## src/rtl/sar_adc_ctrl_if.sv

```systemverilog
// SAR ADC controller bus: start/comparator in,
// sample/DAC code/status/result out.
interface sar_adc_ctrl_if #(
  parameter int NBITS = 8
);
  logic             start;
  logic             cmp;
  logic             sample;
  logic [NBITS-1:0] dac_code;
  logic             busy;
  logic             valid;
  logic [NBITS-1:0] result;

  modport master (
    output start,
    output cmp,
    input  sample,
    input  dac_code,
    input  busy,
    input  valid,
    input  result
  );

  modport slave (
    input  start,
    input  cmp,
    output sample,
    output dac_code,
    output busy,
    output valid,
    output result
  );
endinterface

```

## src/rtl/sar_adc_ctrl.sv

```systemverilog
// Successive-approximation ADC controller.
// Samples, resolves one bit per SETTLE cycles MSB first.
module sar_adc_ctrl #(
  parameter int NBITS  = 8,
  parameter int SAMPLE = 4,
  parameter int SETTLE = 2
) (
  input logic          clk,
  input logic          rst,
  sar_adc_ctrl_if.slave bus
);
  localparam int CMAX = (SAMPLE > SETTLE) ? SAMPLE : SETTLE;
  localparam int CW   = $clog2(CMAX + 1);
  localparam int IW   = $clog2(NBITS);

  typedef logic [NBITS-1:0] code_t;
  typedef enum logic [1:0] {
    IDLE,
    SAMP,
    TRIAL,
    DONE
  } state_t;

  localparam code_t ONE = code_t'(1);

  state_t  state_q, state_d;
  logic [CW-1:0] cnt_q, cnt_d;
  logic [IW-1:0] idx_q, idx_d;
  code_t   w_q, w_d;
  code_t   dac_q, dac_d;
  code_t   result_q, result_d;
  logic    sample_q, sample_d;
  logic    busy_q, busy_d;
  logic    valid_q, valid_d;
  code_t   w_set;

  // Work register with the current bit replaced by the comparator.
  always_comb begin
    w_set = w_q;
    w_set[idx_q] = bus.cmp;
  end

  // Next state and next registered outputs.
  always_comb begin
    state_d  = state_q;
    cnt_d    = cnt_q;
    idx_d    = idx_q;
    w_d      = w_q;
    dac_d    = dac_q;
    result_d = result_q;
    sample_d = sample_q;
    busy_d   = busy_q;
    valid_d  = 1'b0;
    unique case (state_q)
      IDLE, DONE: begin
        if (bus.start) begin
          state_d  = SAMP;
          cnt_d    = '0;
          sample_d = 1'b1;
          busy_d   = 1'b1;
          dac_d    = '0;
        end else begin
          state_d  = IDLE;
          sample_d = 1'b0;
          busy_d   = 1'b0;
        end
      end
      SAMP: begin
        if (cnt_q == CW'(SAMPLE - 1)) begin
          state_d  = TRIAL;
          cnt_d    = '0;
          idx_d    = IW'(NBITS - 1);
          w_d      = '0;
          sample_d = 1'b0;
          dac_d    = ONE << (NBITS - 1);
        end else begin
          cnt_d = cnt_q + CW'(1);
        end
      end
      TRIAL: begin
        if (cnt_q == CW'(SETTLE - 1)) begin
          cnt_d = '0;
          w_d   = w_set;
          if (idx_q == '0) begin
            state_d  = DONE;
            busy_d   = 1'b0;
            valid_d  = 1'b1;
            result_d = w_set;
            dac_d    = w_set;
          end else begin
            idx_d = idx_q - IW'(1);
            dac_d = w_set | (ONE << (idx_q - IW'(1)));
          end
        end else begin
          cnt_d = cnt_q + CW'(1);
        end
      end
      default: state_d = IDLE;
    endcase
  end

  // State register; reset wins over everything.
  always_ff @(posedge clk) begin
    if (rst) begin
      state_q  <= IDLE;
      cnt_q    <= '0;
      idx_q    <= IW'(NBITS - 1);
      w_q      <= '0;
      dac_q    <= '0;
      result_q <= '0;
      sample_q <= 1'b0;
      busy_q   <= 1'b0;
      valid_q  <= 1'b0;
    end else begin
      state_q  <= state_d;
      cnt_q    <= cnt_d;
      idx_q    <= idx_d;
      w_q      <= w_d;
      dac_q    <= dac_d;
      result_q <= result_d;
      sample_q <= sample_d;
      busy_q   <= busy_d;
      valid_q  <= valid_d;
    end
  end

  assign bus.sample   = sample_q;
  assign bus.dac_code = dac_q;
  assign bus.busy     = busy_q;
  assign bus.valid    = valid_q;
  assign bus.result   = result_q;
endmodule

```

## src/flat_wrapper.sv

```systemverilog
// flat-port wrapper written by rule: the top's interface ports become plain ports
module sar_adc_ctrl_flat 
#(
  parameter int NBITS  = 8,
  parameter int SAMPLE = 4,
  parameter int SETTLE = 2
)
  (clk, rst, bus_start, bus_cmp, bus_sample, bus_dac_code, bus_busy, bus_valid, bus_result);
  sar_adc_ctrl_if #(.NBITS(NBITS)) bus_i ();
  input logic clk;
  input logic rst;
  input wire logic [$bits(bus_i.start)-1:0] bus_start;
  input wire logic [$bits(bus_i.cmp)-1:0] bus_cmp;
  output wire logic [$bits(bus_i.sample)-1:0] bus_sample;
  output wire logic [$bits(bus_i.dac_code)-1:0] bus_dac_code;
  output wire logic [$bits(bus_i.busy)-1:0] bus_busy;
  output wire logic [$bits(bus_i.valid)-1:0] bus_valid;
  output wire logic [$bits(bus_i.result)-1:0] bus_result;
  assign bus_i.start = bus_start;
  assign bus_i.cmp = bus_cmp;
  assign bus_sample = bus_i.sample;
  assign bus_dac_code = bus_i.dac_code;
  assign bus_busy = bus_i.busy;
  assign bus_valid = bus_i.valid;
  assign bus_result = bus_i.result;
  sar_adc_ctrl #(.NBITS(NBITS), .SAMPLE(SAMPLE), .SETTLE(SETTLE)) u_core (.clk(clk), .rst(rst), .bus(bus_i));
endmodule
```

## config.mk

```make
export PLATFORM = asap7
export DESIGN_NAME = sar_adc_ctrl_flat
export DESIGN_NICKNAME = d
export VERILOG_FILES = /design/src/rtl/sar_adc_ctrl_if.sv /design/src/rtl/sar_adc_ctrl.sv /design/src/flat_wrapper.sv
export SDC_FILE = /design/constraint.sdc
export NUM_CORES = 1
export LEC_CHECK = 0
export BUFFER_PORTS_ARGS = -buffer_cell BUFx2_ASAP7_75t_R
export CORE_MARGIN = 1
export CORE_UTILIZATION = 30
export CORNER = TC
export DETAILED_ROUTE_END_ITERATION = 16
export SLEW_MARGIN = 0
export SYNTH_ARGS = -nofsm -noshare
export SYNTH_HDL_FRONTEND = slang
export SYNTH_SLANG_ARGS = --single-unit
```

## constraint.sdc

```tcl
# times in ps, capacitances in fF
create_clock -name clk -period 280 [get_ports clk]
set_input_delay 70 -clock clk [delete_from_list [all_inputs] [get_ports clk]]
set_output_delay 70 -clock clk [all_outputs]
set_load 1 [all_outputs]
```

==> impl_metrics.xml, run 1 <==
<?xml version="1.0" encoding="UTF-8"?>
<metrics>
  <group name="synthesis">
    <metric name="synth_cell_types" unit="">31</metric>
    <metric name="syn-cell-area" unit="µm²">27.1</metric>
    <metric name="syn_nets" unit="">225</metric>
    <metric name="postSynthRegisterBits" unit="">35</metric>
    <metric name="yosysSeqAreaShare" unit="%">37.7</metric>
    <metric name="synthCells" unit="">221</metric>
    <metric name="synthesis.area_per_instance" unit="µm²">0.123</metric>
    <metric name="ys.warnings.count" unit="">1</metric>
  </group>
  <group name="timing">
    <metric name="finalHoldViolations" unit="">0</metric>
    <metric name="setup-tns-final" unit="ps">0</metric>
    <metric name="max_clock_freq" unit="GHz">3.97</metric>
    <metric name="setup_viol" unit="">0</metric>
    <metric name="fin_skew" unit="ps">5.03</metric>
    <metric name="slew_headroom" unit="%">68.1</metric>
    <metric name="unrepaired_setup_endpoints_after_global_routing" unit="">false</metric>
    <metric name="tightestPinTransition" unit="ps">102</metric>
    <metric name="post-route-period-util" unit="%">89.9</metric>
    <metric name="whs" unit="ps">42.4</metric>
    <metric name="fin_max_slew_vios" unit="">0</metric>
    <metric name="layout_min_cycle_time" unit="ps">252</metric>
  </group>
  <group name="final_layout">
    <metric name="antennaDiodeCount" unit="">0</metric>
    <metric name="area_growth" unit="%">13.9</metric>
    <metric name="design.final.nets" unit="">246</metric>
    <metric name="post_route_cells_drive_above_1_share" unit="%">30.5</metric>
  </group>
  <group name="clock_network">
    <metric name="clock_insertion_delay_at_the_later_pin_of_the_skew_report" unit="ps">53</metric>
    <metric name="tritoncts" unit="">built</metric>
    <metric name="clk_path_buf_depth" unit="">2</metric>
    <metric name="ctsHoldBuffers" unit="">0</metric>
    <metric name="post-cts-setup-buffers" unit="">0</metric>
    <metric name="ctsRootBufferMaster" unit="">BUFx2</metric>
    <metric name="cts_buffers" unit="">5</metric>
    <metric name="worst_setup_hold_path_clk_slew" unit="ps">35</metric>
    <metric name="cts_sinks" unit="">35</metric>
    <metric name="post_cts_resize_count" unit="">0</metric>
    <metric name="htree_num_levels" unit="">2</metric>
  </group>
  <group name="die">
    <metric name="start_util" unit="%">31.2</metric>
    <metric name="x_dimension_of_the_die" unit="µm">11.5</metric>
    <metric name="floorplan.die_area" unit="µm²">132</metric>
    <metric name="row_count" unit="">34</metric>
    <metric name="die_extent_in_y" unit="µm">11.5</metric>
    <metric name="io-pin-count" unit="">23</metric>
    <metric name="core_area" unit="µm²">86.8</metric>
  </group>
  <group name="routing">
    <metric name="final_antenna_net_count" unit="">0</metric>
    <metric name="routed-wl-m3" unit="µm">246</metric>
    <metric name="num_vias" unit="">2062</metric>
    <metric name="drt_wl_cell" unit="µm">1.79</metric>
    <metric name="firstDrtPassIters" unit="">3</metric>
    <metric name="post_drt_via_cell_ratio" unit="">6.63</metric>
    <metric name="initialDrtViolationCount" unit="">46</metric>
    <metric name="wl_m2" unit="µm">244</metric>
    <metric name="final_wirelength" unit="µm">557</metric>
    <metric name="route.m4.wl" unit="µm">50</metric>
    <metric name="top_layer" unit="">M5</metric>
    <metric name="drt_drc_violations_left" unit="">0</metric>
  </group>
  <group name="setup_path">
    <metric name="cp_num_buf_inv" unit="">1</metric>
    <metric name="r2r_cells" unit="">4</metric>
    <metric name="cp-startpoint" unit="">u_core.state_q[0]</metric>
    <metric name="crit_path_start_kind" unit="">register</metric>
    <metric name="worst_path_depth" unit="">4</metric>
    <metric name="critical_path_peak_fanout" unit="">11</metric>
    <metric name="path_delay_family" unit="">flip-flops</metric>
    <metric name="critPathMaxStageDelay" unit="ps">96</metric>
    <metric name="cp_cell_sequence" unit="">INVx2 -&gt; OR3x1 -&gt; AO21x1 -&gt; AO32x1</metric>
    <metric name="worst_path_max_delay_cell" unit="">DFFHQNx1</metric>
    <metric name="worst_r2r_startpoint" unit="">u_core.state_q[0]</metric>
    <metric name="worstSetupPathType" unit="">register to register</metric>
    <metric name="critical_path_arrival" unit="ps">305</metric>
    <metric name="timing.critical_path.required" unit="ps">333</metric>
    <metric name="timing.critical_path.to_type" unit="">register</metric>
  </group>
  <group name="global_routing">
    <metric name="first_global_vias" unit="">1901</metric>
    <metric name="global_route_wire_length_before_repair" unit="µm">909</metric>
    <metric name="grt_overflow" unit="">0</metric>
    <metric name="grt_max_degree" unit="">19</metric>
    <metric name="overall_global_routing_usage" unit="%">5.20</metric>
  </group>
  <group name="pwr">
    <metric name="cellPowerDensity" unit="nW/µm²">8580</metric>
    <metric name="power.leakage" unit="nW">29.4</metric>
    <metric name="ir_drop" unit="V">0.00213</metric>
  </group>
  <group name="min_path">
    <metric name="hold_path.startpoint" unit="">bus_start</metric>
    <metric name="timing.hold.worst.class" unit="">input port to register</metric>
    <metric name="hold_path_depth" unit="">2</metric>
  </group>
  <group name="place">
    <metric name="detailed_place_hpwl" unit="µm">405</metric>
    <metric name="final_wtd_congestion" unit="">0.538</metric>
    <metric name="numPortBuffers" unit="">22</metric>
  </group>
  <group name="job">
    <metric name="drv_cap" unit="">0</metric>
  </group>
  <group name="status">
    <metric name="outcome" unit="">finished clean</metric>
  </group>
</metrics>
-- stage by stage --
step / instances / worst slack (ps) / total power [W] / utilization, % / area (µm²)
after floorplan: 221 / 44.1 / 0.000176 / - / 27.1
after global placement: 303 / 36.9 / 0.000180 / 34.7 / 30.1
after detailed placement: 303 / 34.4 / 0.000180 / 34.7 / 30.1
after CTS: 311 / 31.1 / 0.000266 / 35.6 / 30.9
after global routing: 311 / 24.0 / 0.000271 / 35.6 / 30.9
final: 311 / 28.2 / 0.000265 / 35.6 / 30.9
-- logic make-up after synthesis --
family,after synthesis,synth area share (%)
XOR/XNOR,2,1.18
buffers and inverters,52,10.9
AO/OA/AOI/OAI,69,27.8
flip-flops,35,37.7
AND/OR/NAND/NOR,62,22.0
adder cells (fa/ha/maj),1,0.485
-- worst register-to-register path, stage by stage (launching register included) --
cell,delay (ps)
DFFHQNx1,96
INVx2,29
OR3x1,40
AO21x1,45
AO32x1,42
-- per-layer routing --
layer,up-vias,GRT usage [%]
M3,116,9.44
M4,15,1.32
M2,1101,13.1
M7,-,0
M1,830,-
M6,0,0
M5,0,1.70
-- cell usage in the layout (no fill, tap or decap), types with 2 or more instances in the layout --
| cell type | instances |
|---|---|
| AND2x2 | 7 |
| AND3x1 | 8 |
| AND4x1 | 8 |
| AND5x1 | 2 |
| AO21x1 | 21 |
| AO32x1 | 17 |
| AOI21x1 | 4 |
| AOI22x1 | 3 |
| BUFx2 | 27 |
| BUFx3 | 5 |
| BUFx6f | 2 |
| DFFHQNx1 | 35 |
| INVx1 | 34 |
| INVx2 | 3 |
| NAND2x1 | 8 |
| NOR2x1 | 8 |
| NOR3x1 | 3 |
| OA211x2 | 10 |
| OA21x2 | 10 |
| OR3x1 | 10 |
| OR4x1 | 4 |
| XNOR2x2 | 2 |
-- cell type report --
cell class | count | area (µm²)
clock buffer | 6 | 0.569
clock inverter | 2 | 0.175
fill | 437 | 55.9
inverter | 37 | 1.66
multi-input combinational | 134 | 13.9
sequential | 35 | 10.2
tap | 68 | 1.98
timing repair buffer | 29 | 2.33
-- state kept, by name, summed over array words and instances (netlist names) --
signal,count
u_core.bus.dac_code,8
u_core.bus.result,8
u_core.w_q,8
u_core.cnt_q,3
u_core.idx_q,3
u_core.state_q,2
u_core.bus.busy,1
u_core.bus.sample,1
u_core.bus.valid,1
-- worst paths after layout --
kind / slack, ps / to
setup / recovery: 28 / u_core.w_q[5]
hold / removal: 42 / u_core.bus.sample
setup reg to reg: 28 / u_core.w_q[5]
hold reg to reg: 60 / u_core.bus.dac_code[7]
-- synth_stat cells, drive strengths merged --
master   n  share of area, %
NOR3     3               1.8
AOI22    3               1.6
OAI21    1              0.43
AO32    17               7.3
NOR2     8               2.6
OR4      4               1.5
OR2      1              0.32
NAND2    8               2.6
OA211   10               4.3
AND4     9               3.4
AOI221   1              0.75
OA22     1              0.54
AND5     2              0.86
XNOR2    2               1.2
OA21    10               3.8
AND3     9               3.0
OR5      1              0.43
AO21    21               6.8
OAI22    1              0.54
BUF     15               4.7
MAJ      1              0.48
AND2     7               2.3
INV     37               6.1
AOI21    4               1.7
DFFHQN  35                38
OR3     10               3.2
-- power breakdown --
group / switching [W] / leakage, nW / total [W] / internal (W)
combinational: 0.0000130 / 20.9 / 0.0000216 / 0.00000864
sequential: 0.00000268 / 7.67 / 0.000151 / 0.000149
clock: 0.0000549 / 0.853 / 0.0000919 / 0.0000369
total: 0.0000706 / 29.4 / 0.000265 / 0.000194
Power figures use the tool's default switching activity.
==> run 2: changes to the inputs <==
- CORE_MARGIN: 1 -> 2
- clock period: 280 -> 310 ps (I/O delays scaled with it)
==> run 2 against run 1 <==
Highest routed layer unchanged. Total power is 11% lower. Largest power group unchanged. Die area is 38% higher. Critical path type unchanged. Core utilization is 0.10 points lower. Register-to-register slack better by 28 ps.
==> impl_metrics.xml, run 2 (same netlist as run 1, synthesis figures left out) <==
<?xml version="1.0" encoding="UTF-8"?>
<metrics>
  <group name="setup_path">
    <metric name="worst_path_max_delay_cell" unit="">DFFHQNx1</metric>
    <metric name="timing.critical_path.required" unit="ps">359</metric>
    <metric name="timing.critical_path.to_type" unit="">register</metric>
    <metric name="r2r_slack" unit="ps">56</metric>
    <metric name="cp_cell_sequence" unit="">INVx2 -&gt; OR3x1 -&gt; AO21x1 -&gt; OA22x2</metric>
    <metric name="path_delay_family" unit="">flip-flops</metric>
    <metric name="worst_r2r_startpoint" unit="">u_core.state_q[0]</metric>
    <metric name="critical_path_peak_fanout" unit="">11</metric>
    <metric name="critical_path_arrival" unit="ps">303</metric>
    <metric name="critPathMaxStageDelay" unit="ps">96</metric>
    <metric name="crit-reg2reg-capture" unit="">u_core.idx_q[1]</metric>
    <metric name="crit_path_start_kind" unit="">register</metric>
    <metric name="worstSetupPathType" unit="">register to register</metric>
    <metric name="cp_num_buf_inv" unit="">1</metric>
    <metric name="r2r_cells" unit="">4</metric>
  </group>
  <group name="final_layout">
    <metric name="final_cell_mix" unit="">DFFHQNx1, INVx1, BUFx2</metric>
    <metric name="finalInstanceArea" unit="µm²">30.6</metric>
    <metric name="final_cells" unit="">309</metric>
    <metric name="sequential_cell_area" unit="µm²">10.2</metric>
    <metric name="area_growth" unit="%">13.0</metric>
    <metric name="fillerInstances" unit="">440</metric>
    <metric name="post_route_cells_drive_above_1_share" unit="%">29.9</metric>
    <metric name="multi_input_area" unit="µm²">13.9</metric>
    <metric name="antennaDiodeCount" unit="">0</metric>
    <metric name="mostFrequentLayoutCell" unit="">DFFHQNx1</metric>
    <metric name="design.final.nets" unit="">245</metric>
  </group>
  <group name="min_path">
    <metric name="timing.hold.worst.class" unit="">input port to register</metric>
    <metric name="min_to" unit="">u_core.bus.sample</metric>
    <metric name="hold_path.startpoint" unit="">bus_start</metric>
    <metric name="hold_path_depth" unit="">2</metric>
  </group>
  <group name="timing">
    <metric name="tightestPinTransition" unit="ps">125</metric>
    <metric name="post-route-period-util" unit="%">82.0</metric>
    <metric name="max_clock_freq" unit="GHz">3.93</metric>
    <metric name="unrepaired_setup_endpoints_after_global_routing" unit="">false</metric>
    <metric name="fin_max_slew_vios" unit="">0</metric>
    <metric name="fin_skew" unit="ps">5.08</metric>
    <metric name="finalHoldViolations" unit="">0</metric>
    <metric name="setup_viol" unit="">0</metric>
    <metric name="layout_min_cycle_time" unit="ps">254</metric>
    <metric name="slew_headroom" unit="%">61.0</metric>
    <metric name="setup-tns-final" unit="ps">0</metric>
  </group>
  <group name="global_routing">
    <metric name="first_global_vias" unit="">1856</metric>
    <metric name="global_route_wire_length_before_repair" unit="µm">927</metric>
    <metric name="grt_max_degree" unit="">20</metric>
    <metric name="grt_overflow" unit="">0</metric>
    <metric name="overall_global_routing_usage" unit="%">3.89</metric>
  </group>
  <group name="clock_network">
    <metric name="post-cts-setup-buffers" unit="">0</metric>
    <metric name="clock_insertion_delay_at_the_later_pin_of_the_skew_report" unit="ps">53</metric>
    <metric name="cts_sinks" unit="">35</metric>
    <metric name="cts_buffers" unit="">5</metric>
    <metric name="post_cts_resize_count" unit="">0</metric>
    <metric name="clk_path_buf_depth" unit="">2</metric>
    <metric name="htree_num_levels" unit="">2</metric>
    <metric name="worst_setup_hold_path_clk_slew" unit="ps">33</metric>
    <metric name="tritoncts" unit="">built</metric>
    <metric name="ctsRootBufferMaster" unit="">BUFx2</metric>
    <metric name="ctsHoldBuffers" unit="">0</metric>
  </group>
  <group name="pwr">
    <metric name="cellPowerDensity" unit="nW/µm²">7710</metric>
    <metric name="ir_drop" unit="V">0.00176</metric>
    <metric name="power.leakage" unit="nW">28.8</metric>
  </group>
  <group name="place">
    <metric name="final_wtd_congestion" unit="">0.559</metric>
    <metric name="numPortBuffers" unit="">22</metric>
    <metric name="post_dp_cell_area" unit="µm²">29.9</metric>
    <metric name="numPlacedInstances" unit="">302</metric>
    <metric name="detailed_place_hpwl" unit="µm">414</metric>
  </group>
  <group name="routing">
    <metric name="drt_wl_cell" unit="µm">1.86</metric>
    <metric name="final_wirelength" unit="µm">575</metric>
    <metric name="drt_drc_violations_left" unit="">0</metric>
    <metric name="num_vias" unit="">2113</metric>
    <metric name="post_drt_via_cell_ratio" unit="">6.84</metric>
    <metric name="initialDrtViolationCount" unit="">74</metric>
    <metric name="final_antenna_net_count" unit="">0</metric>
    <metric name="firstDrtPassIters" unit="">2</metric>
  </group>
  <group name="die">
    <metric name="row_count" unit="">34</metric>
    <metric name="floorplan.die_area" unit="µm²">182</metric>
    <metric name="io-pin-count" unit="">23</metric>
    <metric name="core_area" unit="µm²">86.3</metric>
    <metric name="x_dimension_of_the_die" unit="µm">13.5</metric>
    <metric name="die_extent_in_y" unit="µm">13.5</metric>
    <metric name="start_util" unit="%">31.4</metric>
  </group>
  <group name="job">
    <metric name="drv_cap" unit="">0</metric>
  </group>
  <group name="status">
    <metric name="outcome" unit="">finished clean</metric>
  </group>
</metrics>
run 2: report_power, final:
part / internal, W / switching (W)
clock: 0.0000358 / 0.0000443
combinational: 0.00000752 / 0.0000115
sequential: 0.000134 / 0.00000248
run 2: final cells by class:
cell class,count,area share (%)
timing repair buffer,28,6.96
sequential,35,33.4
multi-input combinational,134,45.5
clock buffer,7,2.24
tap,68,6.48
inverter,37,5.43
run 2: worst max path at each step:
stage | from | to | slack, ps | cells past startpoint
floorplan | u_core.state_q[1] | u_core.bus.dac_code[4] | 74 | 5
global placement | u_core.state_q[1] | u_core.bus.result[6] | 58 | 4
detailed placement | rst | u_core.bus.dac_code[4] | 55 | 4
CTS | u_core.state_q[0] | u_core.w_q[7] | 59 | 4
global route | u_core.state_q[1] | u_core.bus.result[4] | 48 | 4
finish | u_core.state_q[0] | u_core.idx_q[1] | 56 | 4
run 2: per-layer routing:
metal / global-route usage [%] / vias up / routed length, µm
M4: 1.46 / 14 / 49
M5: 1.12 / 0 / 14
M6: 0 / 0 / 0
M2: 9.41 / 1163 / 253
M1: - / 827 / -
M7: 0 / - / 0
M3: 7.00 / 109 / 257
run 2: per-stage QoR:
step           setup WS, ps  utilization [%]  hold WS (ps)  total power [W]
3_5_place_dp           54.8             34.7          62.5         0.000162
6_report               55.8             35.5          50.3         0.000236
4_1_cts                59.1             35.5          50.1         0.000238
3_3_place_gp           58.3             34.7          61.2         0.000162
5_1_grt                48.1             35.5          47.7         0.000243
2_1_floorplan          74.1                -          58.7         0.000159
==> run 3: changes to the inputs <==
- ABC_AREA: not set -> 1
- clock period: 310 -> 230 ps (I/O delays scaled with it)
==> run 3 against run 2 <==
The flow now finishes with violations (negative setup slack). Clock skew decreased by 0.36 ps. Setup slack got worse by 59 ps. Synthesized cell count up 14%. Sequential power grew 68%. Sequential share of layout area decreased by 6.6 points. Cell area grew 25%. Combinational power rose to 23 times the previous value. Non-clock buffer count grew 33. Largest cell class unchanged.
==> impl_metrics.xml, run 3 <==
<?xml version="1.0" encoding="UTF-8"?>
<metrics>
  <group name="timing">
    <metric name="finalHoldViolations" unit="">0</metric>
    <metric name="slew_headroom" unit="%">78.6</metric>
    <metric name="layout_min_cycle_time" unit="ps">234</metric>
    <metric name="tightestPinTransition" unit="ps">68.4</metric>
    <metric name="whs" unit="ps">37.6</metric>
    <metric name="unrepaired_setup_endpoints_after_global_routing" unit="">true</metric>
    <metric name="setup_viol" unit="">9</metric>
    <metric name="max_clock_freq" unit="GHz">4.28</metric>
    <metric name="fin_max_slew_vios" unit="">0</metric>
    <metric name="setup_slack" unit="ps">-3.68</metric>
    <metric name="post-route-period-util" unit="%">102</metric>
    <metric name="fin_skew" unit="ps">4.72</metric>
  </group>
  <group name="min_path">
    <metric name="timing.hold.worst.class" unit="">input port to register</metric>
    <metric name="hold_path_depth" unit="">3</metric>
  </group>
  <group name="status">
    <metric name="violations_in_the_final_reports" unit="">negative setup slack</metric>
    <metric name="outcome" unit="">finished with violations</metric>
  </group>
  <group name="synthesis">
    <metric name="syn_nets" unit="">255</metric>
    <metric name="ys.warnings.count" unit="">1</metric>
    <metric name="synth.top_cells.by_area" unit="">DFFHQNx1, OAI21x1, NAND2x1</metric>
    <metric name="synthesis.area_per_instance" unit="µm²">0.123</metric>
    <metric name="syn-cell-area" unit="µm²">30.8</metric>
    <metric name="synthTopCellsByCount" unit="">NAND2x1, OAI21x1, INVx1</metric>
    <metric name="synth_top_flop_cell" unit="">DFFHQNx1</metric>
    <metric name="postSynthRegisterBits" unit="">35</metric>
    <metric name="synth_top_area_cell" unit="">DFFHQNx1</metric>
    <metric name="synth_cell_types" unit="">23</metric>
    <metric name="yosysTopAreaCellShare" unit="%">33.2</metric>
    <metric name="yosys.cell_count.top_type" unit="">NAND2x1</metric>
    <metric name="synthCells" unit="">251</metric>
    <metric name="synthArstFlopShare" unit="%">0</metric>
    <metric name="yosysSeqAreaShare" unit="%">33.2</metric>
  </group>
  <group name="final_layout">
    <metric name="design.final.nets" unit="">312</metric>
    <metric name="area_growth" unit="%">23.9</metric>
    <metric name="final_util" unit="%">39.1</metric>
    <metric name="final_cell_mix" unit="">OAI21x1, NAND2x1, INVx1</metric>
    <metric name="post_route_cells_drive_above_1_share" unit="%">32.7</metric>
    <metric name="mostFrequentLayoutCell" unit="">OAI21x1</metric>
    <metric name="antennaDiodeCount" unit="">0</metric>
  </group>
  <group name="die">
    <metric name="x_dimension_of_the_die" unit="µm">14.1</metric>
    <metric name="start_util" unit="%">31.5</metric>
    <metric name="die_extent_in_y" unit="µm">14.1</metric>
    <metric name="floorplan.die_area" unit="µm²">200</metric>
    <metric name="core_area" unit="µm²">97.6</metric>
    <metric name="io-pin-count" unit="">23</metric>
    <metric name="row_count" unit="">36</metric>
  </group>
  <group name="place">
    <metric name="detailed_place_hpwl" unit="µm">445</metric>
    <metric name="final_wtd_congestion" unit="">0.544</metric>
    <metric name="numPortBuffers" unit="">22</metric>
  </group>
  <group name="setup_path">
    <metric name="timing.critical_path.to_type" unit="">register</metric>
    <metric name="critical_path_peak_fanout" unit="">7</metric>
    <metric name="crit_path_start_kind" unit="">register</metric>
    <metric name="worstSetupPathType" unit="">register to register</metric>
    <metric name="critical_path_arrival" unit="ps">272</metric>
    <metric name="timing.critical_path.required" unit="ps">268</metric>
    <metric name="r2r_cells" unit="">7</metric>
  </group>
  <group name="routing">
    <metric name="final_antenna_net_count" unit="">0</metric>
    <metric name="drt_wl_cell" unit="µm">1.49</metric>
    <metric name="firstDrtPassIters" unit="">2</metric>
    <metric name="initialDrtViolationCount" unit="">27</metric>
    <metric name="drt_drc_violations_left" unit="">0</metric>
    <metric name="final_wirelength" unit="µm">566</metric>
    <metric name="post_drt_via_cell_ratio" unit="">5.51</metric>
    <metric name="num_vias" unit="">2098</metric>
  </group>
  <group name="pwr">
    <metric name="ir_drop" unit="V">0.00600</metric>
    <metric name="power.leakage" unit="nW">35.7</metric>
    <metric name="cellPowerDensity" unit="nW/µm²">20100</metric>
  </group>
  <group name="global_routing">
    <metric name="global_route_wire_length_before_repair" unit="µm">934</metric>
    <metric name="first_global_vias" unit="">1932</metric>
    <metric name="overall_global_routing_usage" unit="%">3.64</metric>
    <metric name="grt_overflow" unit="">0</metric>
    <metric name="grt_max_degree" unit="">26</metric>
  </group>
  <group name="clock_network">
    <metric name="cts_sinks" unit="">35</metric>
    <metric name="worst_setup_hold_path_clk_slew" unit="ps">37</metric>
    <metric name="clock_insertion_delay_at_the_later_pin_of_the_skew_report" unit="ps">53</metric>
    <metric name="tritoncts" unit="">built</metric>
    <metric name="ctsRootBufferMaster" unit="">BUFx2</metric>
    <metric name="cts_buffers" unit="">5</metric>
    <metric name="clk_path_buf_depth" unit="">2</metric>
    <metric name="htree_num_levels" unit="">2</metric>
  </group>
  <group name="job">
    <metric name="drv_cap" unit="">0</metric>
  </group>
</metrics>
run 3: path summary, 6_finish.rpt:
path | slack (ps) | endpoint | from
worst max-delay path | -4 | u_core.bus.dac_code[0] | u_core.state_q[0]
worst max register to register | -4 | u_core.bus.dac_code[0] | u_core.state_q[0]
worst min register to register | 52 | u_core.bus.result[7] | u_core.bus.result[7]
worst min-delay path | 38 | u_core.bus.result[0] | bus_cmp
run 3: final cells by class:
cell class              count  area [µm²]
clock buffers               6       0.437
clock inverters             2       0.146
fillers                   492        59.5
inverters                  42        1.91
multi-input cells         163        17.9
flip-flops and latches     35        10.2
well taps                  72        2.10
repair buffers             61        5.42
run 3: timing repair:
action / CTS / global route
hold endpoints to repair: 0 / 0
setup buffers: 4 / 8
pin swaps: 7 / 10
setup endpoints to repair: 22 / 31
resized for setup: 4 / 1
hold buffers: 0 / 0
run 3: where the power goes:
group	leakage [nW]	total (W)	internal, W	switching (W)
registers	7.75	0.000230	0.000216	0.0000138
logic	27.4	0.000442	0.000173	0.000269
clock network	0.563	0.0000945	0.0000300	0.0000645
total	35.7	0.000767	0.000420	0.000347
run 3: worst max-delay path, stage by stage (launching register included):
cell	delay, ps
DFFHQNx1	73
INVx2	23
NOR2x2	16
OAI21x1	24
NAND2x2	31
BUFx6f	27
OAI21x1	12
AOI21x1	12
run 3: through the flow:
step / instances / setup slack [ps] / TNS (ps) / power (W) / area (µm²)
final: 381 / -3.68 / -23.5 / 0.000767 / 38.1
after global placement: 362 / -8.57 / -118 / 0.000653 / 36.3
after CTS: 374 / -3.96 / -28.4 / 0.000762 / 37.5
after floorplan: 251 / -18.5 / -422 / 0.000551 / 30.8
after global routing: 381 / -12.0 / -199 / 0.000800 / 38.1
after detailed placement: 362 / -10.2 / -155 / 0.000654 / 36.3
run 3: cells by family (layout without fill, tap and decap cells):
logic type,count (synthesis),after routing,share of synthesized area (%)
buffers and inverters,53,111,9.66
AOI/OAI and AO/OA,78,78,29.4
and+or+nand+nor,85,85,27.8
DFF,35,35,33.2
run 3: per-layer routing:
layer / GRT usage [%] / wire (µm)
M7: 0 / 0
M6: 0 / 0
M5: 1.23 / 18
M4: 1.12 / 24
M3: 6.87 / 270
M2: 8.51 / 252
